<file path="config.mk">
export PLATFORM = asap7
export DESIGN_NAME = fir_filter_serial_mac
export DESIGN_NICKNAME = d
export VERILOG_FILES = /design/src/rtl/fir_filter_pkg.sv /design/src/rtl/fir_filter_mac_unit.sv /design/src/rtl/fir_filter_serial_mac.sv
export SDC_FILE = /design/constraint.sdc
export NUM_CORES = 2
export LEC_CHECK = 0
export ABC_CLOCK_PERIOD_IN_PS = 3180
export BUFFER_PORTS_ARGS = -buffer_cell BUFx4_ASAP7_75t_R
export CORE_MARGIN = 1
export CORE_UTILIZATION = 65
export CORNER = TC
export DETAILED_ROUTE_END_ITERATION = 8
export MAX_ROUTING_LAYER = M5
export PLACE_DENSITY_LB_ADDON = 0.15
export SYNTH_ARGS = -nofsm -noshare
export SYNTH_HDL_FRONTEND = slang
export SYNTH_SLANG_ARGS = --single-unit
</file>
<file path="constraint.sdc">
# times in ps, capacitances in fF
create_clock -name clk -period 3180 [get_ports clk]
set_input_delay 159 -clock clk [delete_from_list [all_inputs] [get_ports clk]]
set_output_delay 159 -clock clk [all_outputs]
set_load 5 [all_outputs]
</file>
<file path="src/rtl/fir_filter_pkg.sv">
// Shared definitions for the FIR filter family: the MAC sequencer state type
// and the full-precision result width used by the serial and parallel variants.
package fir_filter_pkg;

   typedef enum logic [1:0] {
      IDLE  = 2'd0,
      MULT  = 2'd1,
      DRAIN = 2'd2
   } fir_state_e;

   // Sum of taps_num products of data_width x coef_width signed operands
   // never overflows this width.
   function automatic int fir_out_width(input int data_width,
                                        input int coef_width,
                                        input int taps_num);
      return data_width + coef_width + $clog2(taps_num);
   endfunction

endpackage

</file>
<file path="src/rtl/fir_filter_mac_unit.sv">
// Registered signed multiplier, clearable accumulator and final output adder
// for the time-multiplexed FIR dot product.
module fir_filter_mac_unit #(
   parameter int DataWidth = 16,
   parameter int CoefWidth = 16,
   parameter int OutWidth  = 36
) (
   input  logic                 clk,
   input  logic                 rst,
   input  logic                 clr,
   input  logic                 mul_en,
   input  logic                 acc_en,
   input  logic                 out_en,
   input  logic [DataWidth-1:0] sample,
   input  logic [CoefWidth-1:0] coef,
   output logic [OutWidth-1:0]  dout
);

   localparam int ProdWidth = DataWidth + CoefWidth;

   logic signed [ProdWidth-1:0] sample_ext;
   logic signed [ProdWidth-1:0] coef_ext;
   logic signed [ProdWidth-1:0] prod;
   logic signed [OutWidth-1:0]  prod_ext;
   logic signed [OutWidth-1:0]  acc;

   assign sample_ext = {{CoefWidth{sample[DataWidth-1]}}, sample};
   assign coef_ext   = {{DataWidth{coef[CoefWidth-1]}}, coef};
   assign prod_ext   = OutWidth'(prod);

   // Multiplier and adder each terminate in a register, so they never chain.
   always_ff @(posedge clk or posedge rst) begin
      if (rst) begin
         prod <= '0;
         acc  <= '0;
         dout <= '0;
      end else begin
         if (mul_en) begin
            prod <= sample_ext * coef_ext;
         end
         if (clr) begin
            acc <= '0;
         end else if (acc_en) begin
            acc <= acc + prod_ext;
         end
         if (out_en) begin
            dout <= acc + prod_ext;
         end
      end
   end

endmodule

</file>
<file path="src/rtl/fir_filter_serial_mac.sv">
// Serial multiply-accumulate FIR stage: snapshots the tap vector on accept and
// produces the full-precision dot product one tap per clock through one multiplier.
module fir_filter_serial_mac
   import fir_filter_pkg::*;
#(
   parameter  int DataWidth = 16,
   parameter  int CoefWidth = 16,
   parameter  int TapsNum   = 10,
   localparam int OutWidth  = fir_out_width(DataWidth, CoefWidth, TapsNum)
) (
   input  logic                                clk,
   input  logic                                rst,
   input  logic                                in_valid,
   output logic                                ready,
   input  logic [0:TapsNum-1][DataWidth-1:0]   taps,
   input  logic [0:TapsNum-1][CoefWidth-1:0]   coefs,
   output logic                                out_valid,
   output logic [OutWidth-1:0]                 dout
);

   localparam int                KWidth = (TapsNum > 1) ? $clog2(TapsNum) : 1;
   localparam logic [KWidth-1:0] KLast  = KWidth'(TapsNum - 1);

   fir_state_e                        state;
   fir_state_e                        state_nxt;
   logic [KWidth-1:0]                 k;
   logic [0:TapsNum-1][DataWidth-1:0] snap;
   logic                              accept;
   logic                              mul_en;
   logic                              acc_en;
   logic                              out_en;
   logic [DataWidth-1:0]              tap_sel;
   logic [CoefWidth-1:0]              coef_sel;

   assign accept   = in_valid & ready;
   assign tap_sel  = snap[k];
   assign coef_sel = coefs[k];

   // The first MULT edge only loads the product; accumulation starts one edge
   // later and the last product is folded in by the output adder in DRAIN.
   always_comb begin
      state_nxt = state;
      ready     = 1'b0;
      mul_en    = 1'b0;
      acc_en    = 1'b0;
      out_en    = 1'b0;
      unique case (state)
         IDLE: begin
            ready = 1'b1;
            if (in_valid) begin
               state_nxt = MULT;
            end
         end
         MULT: begin
            mul_en = 1'b1;
            acc_en = (k != '0);
            if (k == KLast) begin
               state_nxt = DRAIN;
            end
         end
         DRAIN: begin
            out_en    = 1'b1;
            state_nxt = IDLE;
         end
         default: begin
            state_nxt = IDLE;
         end
      endcase
   end

   always_ff @(posedge clk or posedge rst) begin
      if (rst) begin
         state     <= IDLE;
         k         <= '0;
         snap      <= '0;
         out_valid <= 1'b0;
      end else begin
         state     <= state_nxt;
         out_valid <= out_en;
         if (accept) begin
            snap <= taps;
            k    <= '0;
         end else if (mul_en) begin
            k <= k + KWidth'(1);
         end
      end
   end

   fir_filter_mac_unit #(
      .DataWidth (DataWidth),
      .CoefWidth (CoefWidth),
      .OutWidth  (OutWidth)
   ) u_mac (
      .clk    (clk),
      .rst    (rst),
      .clr    (accept),
      .mul_en (mul_en),
      .acc_en (acc_en),
      .out_en (out_en),
      .sample (tap_sel),
      .coef   (coef_sel),
      .dout   (dout)
   );

endmodule

</file>
<file path="asap7_excerpts/config.mk">
# Some lines of asap7/config.mk
# A value set with ?= is a default, which the design's own settings replace.
export DONT_USE_CELLS          = *x1p*_ASAP7* *xp*_ASAP7*
export DONT_USE_CELLS          += SDF* ICG*
export IO_PLACER_H             ?= M4
export IO_PLACER_V             ?= M5
export PLACE_DENSITY ?= 0.60
export MIN_ROUTING_LAYER       ?= M2
export MIN_CLK_ROUTING_LAYER   ?= M4
export MAX_ROUTING_LAYER       ?= M7
</file>
<file path="asap7_excerpts/tech.lef">
# Some lines of asap7/lef/asap7_tech_1x_201209.lef
LAYER M1
  TYPE ROUTING ;
  DIRECTION VERTICAL ;
  PITCH 0.036 ;
  WIDTH 0.018 ;
END M1
LAYER M2
  TYPE ROUTING ;
  DIRECTION HORIZONTAL ;
  WIDTH 0.018 ;
  PITCH 0.045 0.036 ;
END M2
LAYER M3
  TYPE ROUTING ;
  DIRECTION VERTICAL ;
  PITCH 0.036 ;
  WIDTH 0.018 ;
END M3
LAYER M4
  TYPE ROUTING ;
  DIRECTION HORIZONTAL ;
  PITCH 0.048 ;
  WIDTH 0.024 ;
END M4
LAYER M5
  TYPE ROUTING ;
  DIRECTION VERTICAL ;
  PITCH 0.048 ;
  WIDTH 0.024 ;
END M5
LAYER M6
  TYPE ROUTING ;
  DIRECTION HORIZONTAL ;
  PITCH 0.064 ;
  WIDTH 0.032 ;
END M6
LAYER M7
  TYPE ROUTING ;
  DIRECTION VERTICAL ;
  PITCH 0.064 ;
  WIDTH 0.032 ;
  TYPE ROUTING ;
  DIRECTION VERTICAL ;
END M7
# Some lines of asap7/lef/asap7sc7p5t_28_R_1x_220121a.lef
SITE asap7sc7p5t
  CLASS CORE ;
  SIZE 0.054 BY 0.270 ;
END asap7sc7p5t
</file>
<file path="asap7_excerpts/setRC.tcl">
# Some lines of asap7/setRC.tcl
# kohm/um and fF/um, for estimates until the routed wires are extracted.
set_layer_rc -layer M2 -resistance 4.62311E-02 -capacitance 1.84542E-01
set_layer_rc -layer M3 -resistance 3.63251E-02 -capacitance 1.53955E-01
set_layer_rc -layer M4 -resistance 2.03083E-02 -capacitance 1.89434E-01
set_layer_rc -layer M5 -resistance 1.93005E-02 -capacitance 1.71593E-01
set_layer_rc -layer M6 -resistance 1.18619E-02 -capacitance 1.76146E-01
set_layer_rc -layer M7 -resistance 1.25311E-02 -capacitance 1.47030E-01
set_wire_rc -signal -resistance 3.23151E-02 -capacitance 1.73323E-01
set_wire_rc -clock -resistance 5.13971E-02 -capacitance 1.44549E-01
</file>
<file path="asap7_excerpts/cells.lib">
/* Excerpt of the cell library that the flow read, with its values unchanged. It holds, for a
   selection of cell families, the type with the most instances after synthesis. It also covers part
   of the worst setup path after synthesis. Some of that path's arcs have their delay table, with
   only the index points near the path's slews and loads. Where several tables fit an arc's edges,
   the slowest sets its delay; tables that set no delay on this path are left out. The other tables
   are samples, cut to their first index points. Units and nominal conditions, the same in each
   file, are given once. Everything else is left out. */
/* asap7/lib/NLDM/asap7sc7p5t_INVBUF_RVT_TT_nldm_220122.lib.gz */
library (asap7sc7p5t_INVBUF_RVT_TT_nldm_211120) {
  delay_model : table_lookup;
  capacitive_load_unit (1,ff);
  leakage_power_unit : "1pW";
  time_unit : "1ps";
  voltage_unit : "1V";
  nom_temperature : 25;
  nom_voltage : 0.7;
  operating_conditions (PVT_0P7V_25C) {
    process : 1;
    temperature : 25;
    voltage : 0.7;
  }
  lu_table_template (delay_template_7x7_x1) {
    variable_1 : input_net_transition;
    variable_2 : total_output_net_capacitance;
  }
  cell (BUFx2_ASAP7_75t_R) {
    area : 0.0729;
    pin (Y) {
      direction : output;
      function : "A";
      timing () {
        related_pin : "A";
        timing_sense : positive_unate;
        timing_type : combinational;
        cell_fall (delay_template_7x7_x1) {
          index_1 ("10, 20, 40, 80");
          index_2 ("2.88, 5.76, 11.52");
          values ( \
            "23.2247, 28.4881, 38.1668", \
            "26.8191, 32.0155, 41.7962", \
            "33.4216, 38.7057, 48.4234", \
            "42.5447, 48.1008, 57.9234" \
          );
        }
      }
    }
    pin (A) {
      direction : input;
      capacitance : 0.534279;
    }
  }
  cell (INVx1_ASAP7_75t_R) {
    area : 0.04374;
    leakage_power () {
      value : 51.1588;
    }
    pin (Y) {
      direction : output;
      function : "!A";
    }
    pin (A) {
      direction : input;
      capacitance : 0.619928;
    }
  }
}
/* asap7/lib/NLDM/asap7sc7p5t_OA_RVT_TT_nldm_211120.lib.gz */
library (asap7sc7p5t_OA_RVT_TT_nldm_211120) {
  lu_table_template (delay_template_7x7_x1) {
    variable_1 : input_net_transition;
    variable_2 : total_output_net_capacitance;
  }
  cell (OA211x2_ASAP7_75t_R) {
    area : 0.11664;
    pin (Y) {
      direction : output;
      function : "(A1 * B * C) + (A2 * B * C)";
      timing () {
        related_pin : "A1";
        timing_sense : positive_unate;
        timing_type : combinational;
        cell_fall (delay_template_7x7_x1) {
          index_1 ("5, 10, 20");
          index_2 ("1.44, 2.88, 5.76");
          values ( \
            "31.6938, 35.6554, 42.0302", \
            "32.9037, 36.8356, 43.1907", \
            "35.2463, 39.199, 45.577" \
          );
        }
      }
    }
    pin (A1) {
      direction : input;
      capacitance : 0.488092;
    }
    pin (A2) {
      direction : input;
      capacitance : 0.516908;
    }
    pin (B) {
      direction : input;
      capacitance : 0.393812;
    }
    pin (C) {
      direction : input;
      capacitance : 0.404454;
    }
  }
}
/* asap7/lib/NLDM/asap7sc7p5t_SEQ_RVT_TT_nldm_220123.lib */
library (asap7sc7p5t_SEQ_RVT_TT_nldm_220123) {
  power_lut_template (passive_power_template_7x1) {
    variable_1 : input_transition_time;
  }
  cell (DFFASRHQNx1_ASAP7_75t_R) {
    area : 0.37908;
    leakage_power () {
      value : 288.555;
    }
    pin (QN) {
      direction : output;
      function : "IQN";
    }
    pin (CLK) {
      direction : input;
      capacitance : 0.462899;
      internal_power () {
        when : "(!D * !RESETN * !SETN * !QN)";
        rise_power (passive_power_template_7x1) {
          index_1 ("5, 10, 20");
          values ( \
            "0.267014, 0.264108, 0.259228" \
          );
        }
      }
    }
    pin (D) {
      direction : input;
      capacitance : 0.561679;
    }
    pin (RESETN) {
      direction : input;
      capacitance : 0.73979;
    }
    pin (SETN) {
      direction : input;
      capacitance : 1.07945;
    }
    ff (IQN,IQNN) {
      clear : "!SETN";
      clocked_on : "CLK";
      next_state : "!D";
      preset : "!RESETN";
    }
  }
}
/* asap7/lib/NLDM/asap7sc7p5t_SIMPLE_RVT_TT_nldm_211120.lib.gz */
library (asap7sc7p5t_SIMPLE_RVT_TT_nldm_211120) {
  lu_table_template (delay_template_7x7_x1) {
    variable_1 : input_net_transition;
    variable_2 : total_output_net_capacitance;
  }
  power_lut_template (power_template_7x7_x1) {
    variable_1 : input_transition_time;
    variable_2 : total_output_net_capacitance;
  }
  cell (AND2x2_ASAP7_75t_R) {
    area : 0.08748;
    leakage_power () {
      value : 149.786;
    }
    pin (Y) {
      direction : output;
      function : "(A * B)";
    }
    pin (A) {
      direction : input;
      capacitance : 0.483326;
    }
    pin (B) {
      direction : input;
      capacitance : 0.526322;
    }
  }
  cell (MAJx2_ASAP7_75t_R) {
    area : 0.13122;
    pin (Y) {
      direction : output;
      function : "(A * B) + (A * C) + (B * C)";
      timing () {
        related_pin : "C";
        timing_sense : positive_unate;
        timing_type : combinational;
        when : "(!A * B)";
        cell_fall (delay_template_7x7_x1) {
          index_1 ("10, 20, 40");
          index_2 ("1.44, 2.88");
          values ( \
            "28.7274, 32.2831", \
            "31.6061, 35.1627", \
            "36.8218, 40.3671" \
          );
        }
      }
    }
    pin (A) {
      direction : input;
      capacitance : 0.597618;
    }
    pin (B) {
      direction : input;
      capacitance : 1.12771;
    }
    pin (C) {
      direction : input;
      capacitance : 0.95901;
    }
  }
  cell (NAND2x1_ASAP7_75t_R) {
    area : 0.08748;
    leakage_power () {
      value : 91.2355;
    }
    pin (Y) {
      direction : output;
      function : "(!A) + (!B)";
      internal_power () {
        related_pin : "B";
        rise_power (power_template_7x7_x1) {
          index_1 ("5, 10, 20");
          index_2 ("0.72, 1.44");
          values ( \
            "0.193895, 0.201608", \
            "0.186267, 0.19231", \
            "0.178721, 0.183319" \
          );
        }
      }
    }
    pin (A) {
      direction : input;
      capacitance : 0.990183;
    }
    pin (B) {
      direction : input;
      capacitance : 0.990331;
    }
  }
  cell (OR2x2_ASAP7_75t_R) {
    area : 0.08748;
    pin (Y) {
      direction : output;
      function : "(A) + (B)";
      timing () {
        related_pin : "B";
        timing_sense : positive_unate;
        timing_type : combinational;
        cell_fall (delay_template_7x7_x1) {
          index_1 ("5, 10");
          index_2 ("1.44, 2.88, 5.76");
          values ( \
            "22.7402, 26.1801, 31.8515", \
            "24.0987, 27.5225, 33.2169" \
          );
        }
      }
    }
    pin (A) {
      direction : input;
      capacitance : 0.506717;
    }
    pin (B) {
      direction : input;
      capacitance : 0.520764;
    }
  }
}
</file>
# Yosys cells after proc, flatten, opt, wreduce, memory -nomap -nowiden
# Index checks and enable logic that the tools add are counted.
dict set report classes {
  add_sub_neg 2
  n_mul 1
  n_lt_le_gt_ge 1
  n_eq_ne 5
  mux 17
  n_bitwise 2
  reduce_logical 5
}
# cell count
set ops {}
lappend ops {{$bmux W16 S4} 2}
lappend ops {{$mux W36} 2}
lappend ops {{$mux W16} 4}
lappend ops {{$add A36 B32 Y36} 1}
lappend ops {{$mul A16 B16 Y32} 1}
lappend ops {{$mux W4} 2}
lappend ops {{$ge A5 B5 Y1 const B} 1}
lappend ops {{$not A4 Y5} 1}
lappend ops {{$add A4 B1 Y4 const B} 1}
lappend ops {{$eq A4 B4 Y1 const B} 1}
lappend ops {{$mux W1} 4}
lappend ops {{$mux W2} 2}
lappend ops {{$ne A2 B2 Y1 const B} 2}
lappend ops {{$pmux W2 S2} 1}
lappend ops {{$reduce_bool A2 Y1} 2}
lappend ops {{$reduce_bool A4 Y1} 1}
lappend ops {{$eq A2 B1 Y1 const B} 1}
lappend ops {{$eq A2 B2 Y1 const B} 1}
lappend ops {{$logic_not A2 Y1} 1}
lappend ops {{$reduce_and A2 Y1} 1}
lappend ops {{$and A1 B1 Y1} 1}
dict set report word_totals {
  reg_bits 271
  inputBits 323
  output_inout_bits 38
  word_cells 49
}

# Depth between registers and ports, before layout
dict set report depth {
  depth_word 5
  mapped_depth 39
  ltp_nobuf 32
}

# Cells and area by module
# From an unflattened synthesis, not the netlist that was laid out.
dict set report hier_totals {
  hier_cells 3193
  area_unflattened_um2 392.217
}
# mod n_inst cells_each area_per_inst_um2 seq_area_each_um2
set by_module_without_submodules {}
lappend by_module_without_submodules {fir_filter_mac_unit 1 2031 240.031 39.424}
lappend by_module_without_submodules {fir_filter_serial_mac 1 1162 152.186 63.306}

# Worst setup path before layout
# No wires, ideal clock.
dict set report synth_path {
  path_kind {flip-flop to flip-flop}
  start {register k[1]}
  end {register u_mac.prod[31]}
  setup_time_ps 18.9
  t_arrival_ps 1303.5
  required_time_ps 3161.2
  setup_slack_ps 1857.7
  stages_incl_launch_ff 39
  n_path_buf 7
  period_less_slack_ps 1322.3
  cell_sequence {DFFASRHQNx1 > BUFx6f > BUFx6f > BUFx6f > BUFx2 > BUFx2 > AND2x2 > AO21x1 > OR2x2 > OA211x2 > AO21x1 > AO222x2 > BUFx2 > BUFx2 > NAND2x1 > FAx1 > FAx1 > INVx1 > [3 not listed] > INVx1 > FAx1 > INVx1 > FAx1 > OA211x2 > AO221x1 > AO21x1 > OA21x2 > OA21x2 > OA211x2 > OA211x2 > AO221x1 > MAJx2 > MAJx2 > MAJx2 > MAJx2 > XNOR2x1 > OA21x2}
}
dict set report synth_between {
  elab_chain_cells 5
  word_cells_on_any_way 8
  classes_between {1 x mul; 6 x mux; 1 x bitwise}
}
# element line
set synth_rtl {}
lappend synth_rtl {{from (decl)} fir_filter_serial_mac.sv:26} ;# logic [KWidth-1:0] k;
lappend synth_rtl {{from (signal assigned)} fir_filter_serial_mac.sv:84} ;# k <= k + KWidth'(1);
lappend synth_rtl {{$not A4 Y5 (not written as such) *} {fir_filter_serial_mac.sv:36, fir_filter_serial_mac.sv:37}}
lappend synth_rtl {{$bmux W16 S4 (on tied branches)} {fir_filter_serial_mac.sv:36, fir_filter_serial_mac.sv:37}}
lappend synth_rtl {{$mux W16 (on tied branches) (2 in series)} {fir_filter_serial_mac.sv:36, fir_filter_serial_mac.sv:37}}
lappend synth_rtl {{$mul A16 B16 Y32 *} fir_filter_mac_unit.sv:39} ;# prod <= sample_ext * coef_ext;
lappend synth_rtl {{to (signal assigned)} fir_filter_mac_unit.sv:39}
lappend synth_rtl {{to (decl)} fir_filter_mac_unit.sv:23} ;# logic signed [ProdWidth-1:0] prod;
# Mark *: on every way between the ends. The rest lies on a longest branch, timed or not. The select of a mux whose other input is x is not followed.
# A chain may end at the register's enable or synchronous reset.

# Worst setup path in the final report
dict set report layout_path {
  start {register k[0]}
  end {register u_mac.prod[31]}
}
# Same word-level chain as after synthesis.

# Use of the excerpt's cells after synthesis
# cell count area_um2
set synth_cell_usage {}
lappend synth_cell_usage {INVx1 483 21.126}
lappend synth_cell_usage {NAND2x1 330 28.868}
lappend synth_cell_usage {DFFASRHQNx1 271 102.731}
lappend synth_cell_usage {AND2x2 245 21.433}
lappend synth_cell_usage {BUFx2 172 12.539}
lappend synth_cell_usage {OA211x2 93 10.848}
lappend synth_cell_usage {OR2x2 74 6.474}
lappend synth_cell_usage {MAJx2 71 9.317}
lappend synth_cell_usage {{types not in the excerpt (37)} 1292 170.338}
lappend synth_cell_usage {total 3031 383.673}

# Cell delays on the worst setup path before layout
# No wires, ideal clock.
dict set report synth_launch {
  path_kind {flip-flop to flip-flop}
  launch_clk_at_ps 0.0
}
# cell arc edge_in_out in_slew_ps output_load_fF cell_delay_ps t_out_ps
set synth_arcs {}
lappend synth_arcs {DFFASRHQNx1 CLK->QN rise->fall 0.0 4.44 72.7 72.7}
lappend synth_arcs {BUFx6f A->Y fall->fall 48.0 6.89 32.1 104.8}
lappend synth_arcs {BUFx6f A->Y fall->fall 13.9 7.13 22.2 127.0}
lappend synth_arcs {BUFx6f A->Y fall->fall 12.8 7.41 22.0 149.0}
lappend synth_arcs {BUFx2 A->Y fall->fall 13.1 5.02 28.2 177.3}
lappend synth_arcs {BUFx2 A->Y fall->fall 21.3 5.81 32.5 209.8}
lappend synth_arcs {AND2x2 A->Y fall->fall 23.9 0.57 24.8 234.6}
lappend synth_arcs {AO21x1 B->Y fall->fall 7.5 0.52 20.6 255.2}
lappend synth_arcs {OR2x2 B->Y fall->fall 8.8 0.39 21.3 276.5}
lappend synth_arcs {OA211x2 B->Y fall->fall 7.7 0.57 33.6 310.1}
lappend synth_arcs {AO21x1 B->Y fall->fall 12.6 0.54 22.0 332.0}
lappend synth_arcs {AO222x2 C2->Y fall->fall 9.1 2.88 46.1 378.1}
lappend synth_arcs {{[16 not listed]} - - - - - -}
lappend synth_arcs {AO21x1 B->Y fall->fall 12.0 2.38 29.0 987.7}
lappend synth_arcs {OA21x2 A2->Y fall->fall 20.5 1.51 28.6 1016.3}
lappend synth_arcs {OA21x2 A1->Y fall->fall 11.6 2.42 27.9 1044.2}
lappend synth_arcs {OA211x2 A1->Y fall->fall 14.6 2.49 36.9 1081.1}
lappend synth_arcs {OA211x2 A1->Y fall->fall 19.2 0.48 32.4 1113.5}
lappend synth_arcs {AO221x1 C->Y fall->fall 14.3 1.88 37.0 1150.5}
lappend synth_arcs {MAJx2 C->Y fall->fall 20.5 0.96 30.6 1181.1}
lappend synth_arcs {MAJx2 C->Y fall->fall 11.7 1.93 30.4 1211.5}
lappend synth_arcs {MAJx2 C->Y fall->fall 15.1 0.96 29.0 1240.6}
lappend synth_arcs {MAJx2 C->Y fall->fall 11.8 1.52 29.4 1270.0}
lappend synth_arcs {XNOR2x1 A->Y fall->rise 13.2 0.55 11.8 1281.8}
lappend synth_arcs {OA21x2 A1->Y rise->rise 14.1 0.56 21.7 1303.5}
dict set report synth_path_end {
  t_arrival_ps 1303.5
  required_time_ps 3161.1
  setup_slack_ps 1857.7
}

==> metrics <==
Post-Place Cell Area 424 µm²; Placement Rows 89; ratio of cells with drive above 1 in the final layout 0.390; max-cap violation count 0; status finished with violations; DR iter-0 viols 844; # IOs 361; M4 wire length 1160 µm; CP peak stage delay 109 ps; vias in the first global route 26300; Worst setup EP type flip-flop; RSZ-0062 raised after global routing no; H-tree depth 1; post-CTS setup buffer count 0; syn_area_per_cell 0.127 µm²; Non-Filler Instances 3687; root buffer cell BUFx8; drt wl/cell 2.35 µm; FMAX 644 MHz; Die Wd 26.3 µm; Primary FF master, synth DFFASRHQNx1; largest net degree at the start of global routing 205; R2R depth 31; register bit count reported by yosys 271; worst-case clock buffer depth 3; vias per inst 7.55; final instance area 431 µm²; most frequent cells in the layout INVx1, BUFx4, NAND2x1, DFFASRHQNx1, TIEHIx1; cells after synthesis 3031; fin crit share 0.488; Final GP Congestion 0.678; clock slew at reported path FFs 17 ps; WS Path Type reg2reg; clk_skew 12.4 ps; Max Slew Vio Count 162; Post-Route WL 8650 µm; input/output buffers 360; Worst-Margin Slew 471 ps; Hold Path Sink snap[1]$_DFFE_PP0P_; WP data required 3245 ps; Post-route DRC 0; first-pass GRT wire length 13600 µm; Die ar. 691 µm²; Crit path buffers/inverters 5; Die Y 26.3 µm; worst r2r src k[0]$_DFFE_PP0P_; Layout area overhead 12.4%; estimated wirelength of the detail-placed design 6780 µm; Worst-Skew Late Latency 92 ps; hold bufs inserted after CTS 0; R2R Setup Slk 1627 ps; slew margin rel. -0.470; Crit path max-delay family adder cells; antenna diode count 0; WHS Path Cells 1; HP Class reg2reg; nets 4055; CTS tree done; CTS sink count 271; CP max-delay cell INVx3; Antenna Nets Post-Route 0; hold path startpoint snap[1]$_DFFE_PP0P_; Synth async-reset ratio 1.00; core area 583 µm²; PostCTS Resize Cnt 0; violated checks max-slew violations; router iterations before antenna repair 4; M3 wire length 4360 µm; most used cell, CP MAJx2; grt ovf 0; synth unique cells 45; routed via count 27900; most common cell after layout, fill and taps aside INVx1; Worst R2R End u_mac.prod[31]$_DFFE_PP0P_; # setup viols final 0; Sum Neg Setup Slack 0 ps; mapped cell area 384 µm²; all-layer global routing usage 0.195; Initial Utilization 0.659; post-route minimum period 1553 ps; post-placement cell count 3657; crit start category flip-flop; register area share after synthesis 0.268; Worst EP arrival 1618 ps; CP max FO 90; final hold viol count 0; wl on M2 2740 µm; total CTS buffers 17; Ys Warns 1
-- cell usage after synthesis, types with 4 or more instances --
cell type / count / share of area
BUFx6f: 8 / 0.0030
XNOR2x2: 128 / 0.054
MAJx2: 71 / 0.024
AO221x1: 20 / 0.0076
AO211x2: 11 / 0.0067
DFFASRHQNx1: 271 / 0.27
OA21x2: 243 / 0.065
OR3x1: 57 / 0.013
OAI21x1: 50 / 0.015
NOR2x1: 73 / 0.017
XOR2x2: 77 / 0.032
AOI21x1: 22 / 0.0067
AO32x1: 6 / 0.0018
BUFx3: 12 / 0.0027
AO22x1: 20 / 0.0068
OR4x1: 6 / 0.0016
NAND2x1: 330 / 0.075
AND4x1: 7 / 0.0019
OA22x2: 4 / 0.0015
AO21x1: 194 / 0.044
OA211x2: 93 / 0.028
INVx1: 483 / 0.055
AOI211x1: 4 / 0.0018
AOI22x1: 8 / 0.0030
AND2x2: 245 / 0.056
OR2x2: 74 / 0.017
AND3x1: 51 / 0.012
BUFx2: 172 / 0.033
OAI22x1: 26 / 0.0099
FAx1: 234 / 0.12
-- worst max-delay path by stage --
stage	endpoint	cells past startpoint	slack [ps]	start
2_1_floorplan	u_mac.prod[31]$_DFFE_PP0P_	38	1858	k[1]$_DFFE_PP0P_
3_3_place_gp	u_mac.prod[31]$_DFFE_PP0P_	31	1704	k[0]$_DFFE_PP0P_
3_5_place_dp	u_mac.prod[31]$_DFFE_PP0P_	31	1667	k[0]$_DFFE_PP0P_
4_1_cts	u_mac.prod[31]$_DFFE_PP0P_	31	1663	k[0]$_DFFE_PP0P_
5_1_grt	u_mac.prod[31]$_DFFE_PP0P_	31	1589	k[0]$_DFFE_PP0P_
6_report	u_mac.prod[31]$_DFFE_PP0P_	31	1627	k[0]$_DFFE_PP0P_
-- routing by layer --
metal	part of all wire	track usage	vias to the layer above
M1	-	-	9806
M4	0.13	0.0394	335
M3	0.50	0.308	2300
M2	0.32	0.348	15400
M7	0	-	-
M5	0.045	0.0389	0
M6	0	-	0
-- area by class of cell --
class	count	area [µm²]
tap	178	5.19
clock buffer	22	5.85
timing repair buffer	371	38.1
tie	271	11.9
fill	2948	152
inverter	487	21.5
sequential	271	103
multi-input combinational	2079	245
clock inverter	8	1.33
-- sequential cells by signal, indices dropped and copies added (netlist names) --
register    flops
k               4
u_mac.acc      36
snap          160
u_mac.prod     32
out_valid       1
u_mac.dout     36
state           2
-- worst reg2reg max path, delay by kind of cell, from the launching register on --
family / cells / stage delay (ps)
adders and majority gates: 9 / 444
AOI/OAI and AO/OA: 10 / 419
buffers and inverters: 5 / 289
and+or+nand+nor: 5 / 261
xor gates and xnor gates: 2 / 62
DFF: 1 / 55
-- kinds of logic (layout without fill, tap and decap cells) --
kind of cell / after synthesis / after routing / share of synthesized area
adder cells (fa/ha/maj): 305 / 305 / 0.149
AND/OR/NAND/NOR: 849 / 849 / 0.196
XOR/XNOR: 208 / 208 / 0.0871
buffers and inverters: 680 / 888 / 0.0945
other: 1 / 271 / 0.000114
flip-flops: 271 / 271 / 0.268
AO/OA/AOI/OAI: 717 / 717 / 0.206
-- metrics by stage --
| stage | util | hold slack [ps] | setup slack, ps |
|---|---|---|---|
| floorplan | - | 55.8 | 1858 |
| global placement | 0.728 | 57.9 | 1704 |
| detailed placement | 0.728 | 59.0 | 1667 |
| CTS | 0.740 | 58.9 | 1663 |
| global route | 0.740 | 59.6 | 1589 |
| finish | 0.740 | 59.1 | 1627 |
Power is left out: the tool's default activity adds up to more than one toggle a clock period on the data nets, which glitch-free logic cannot reach.
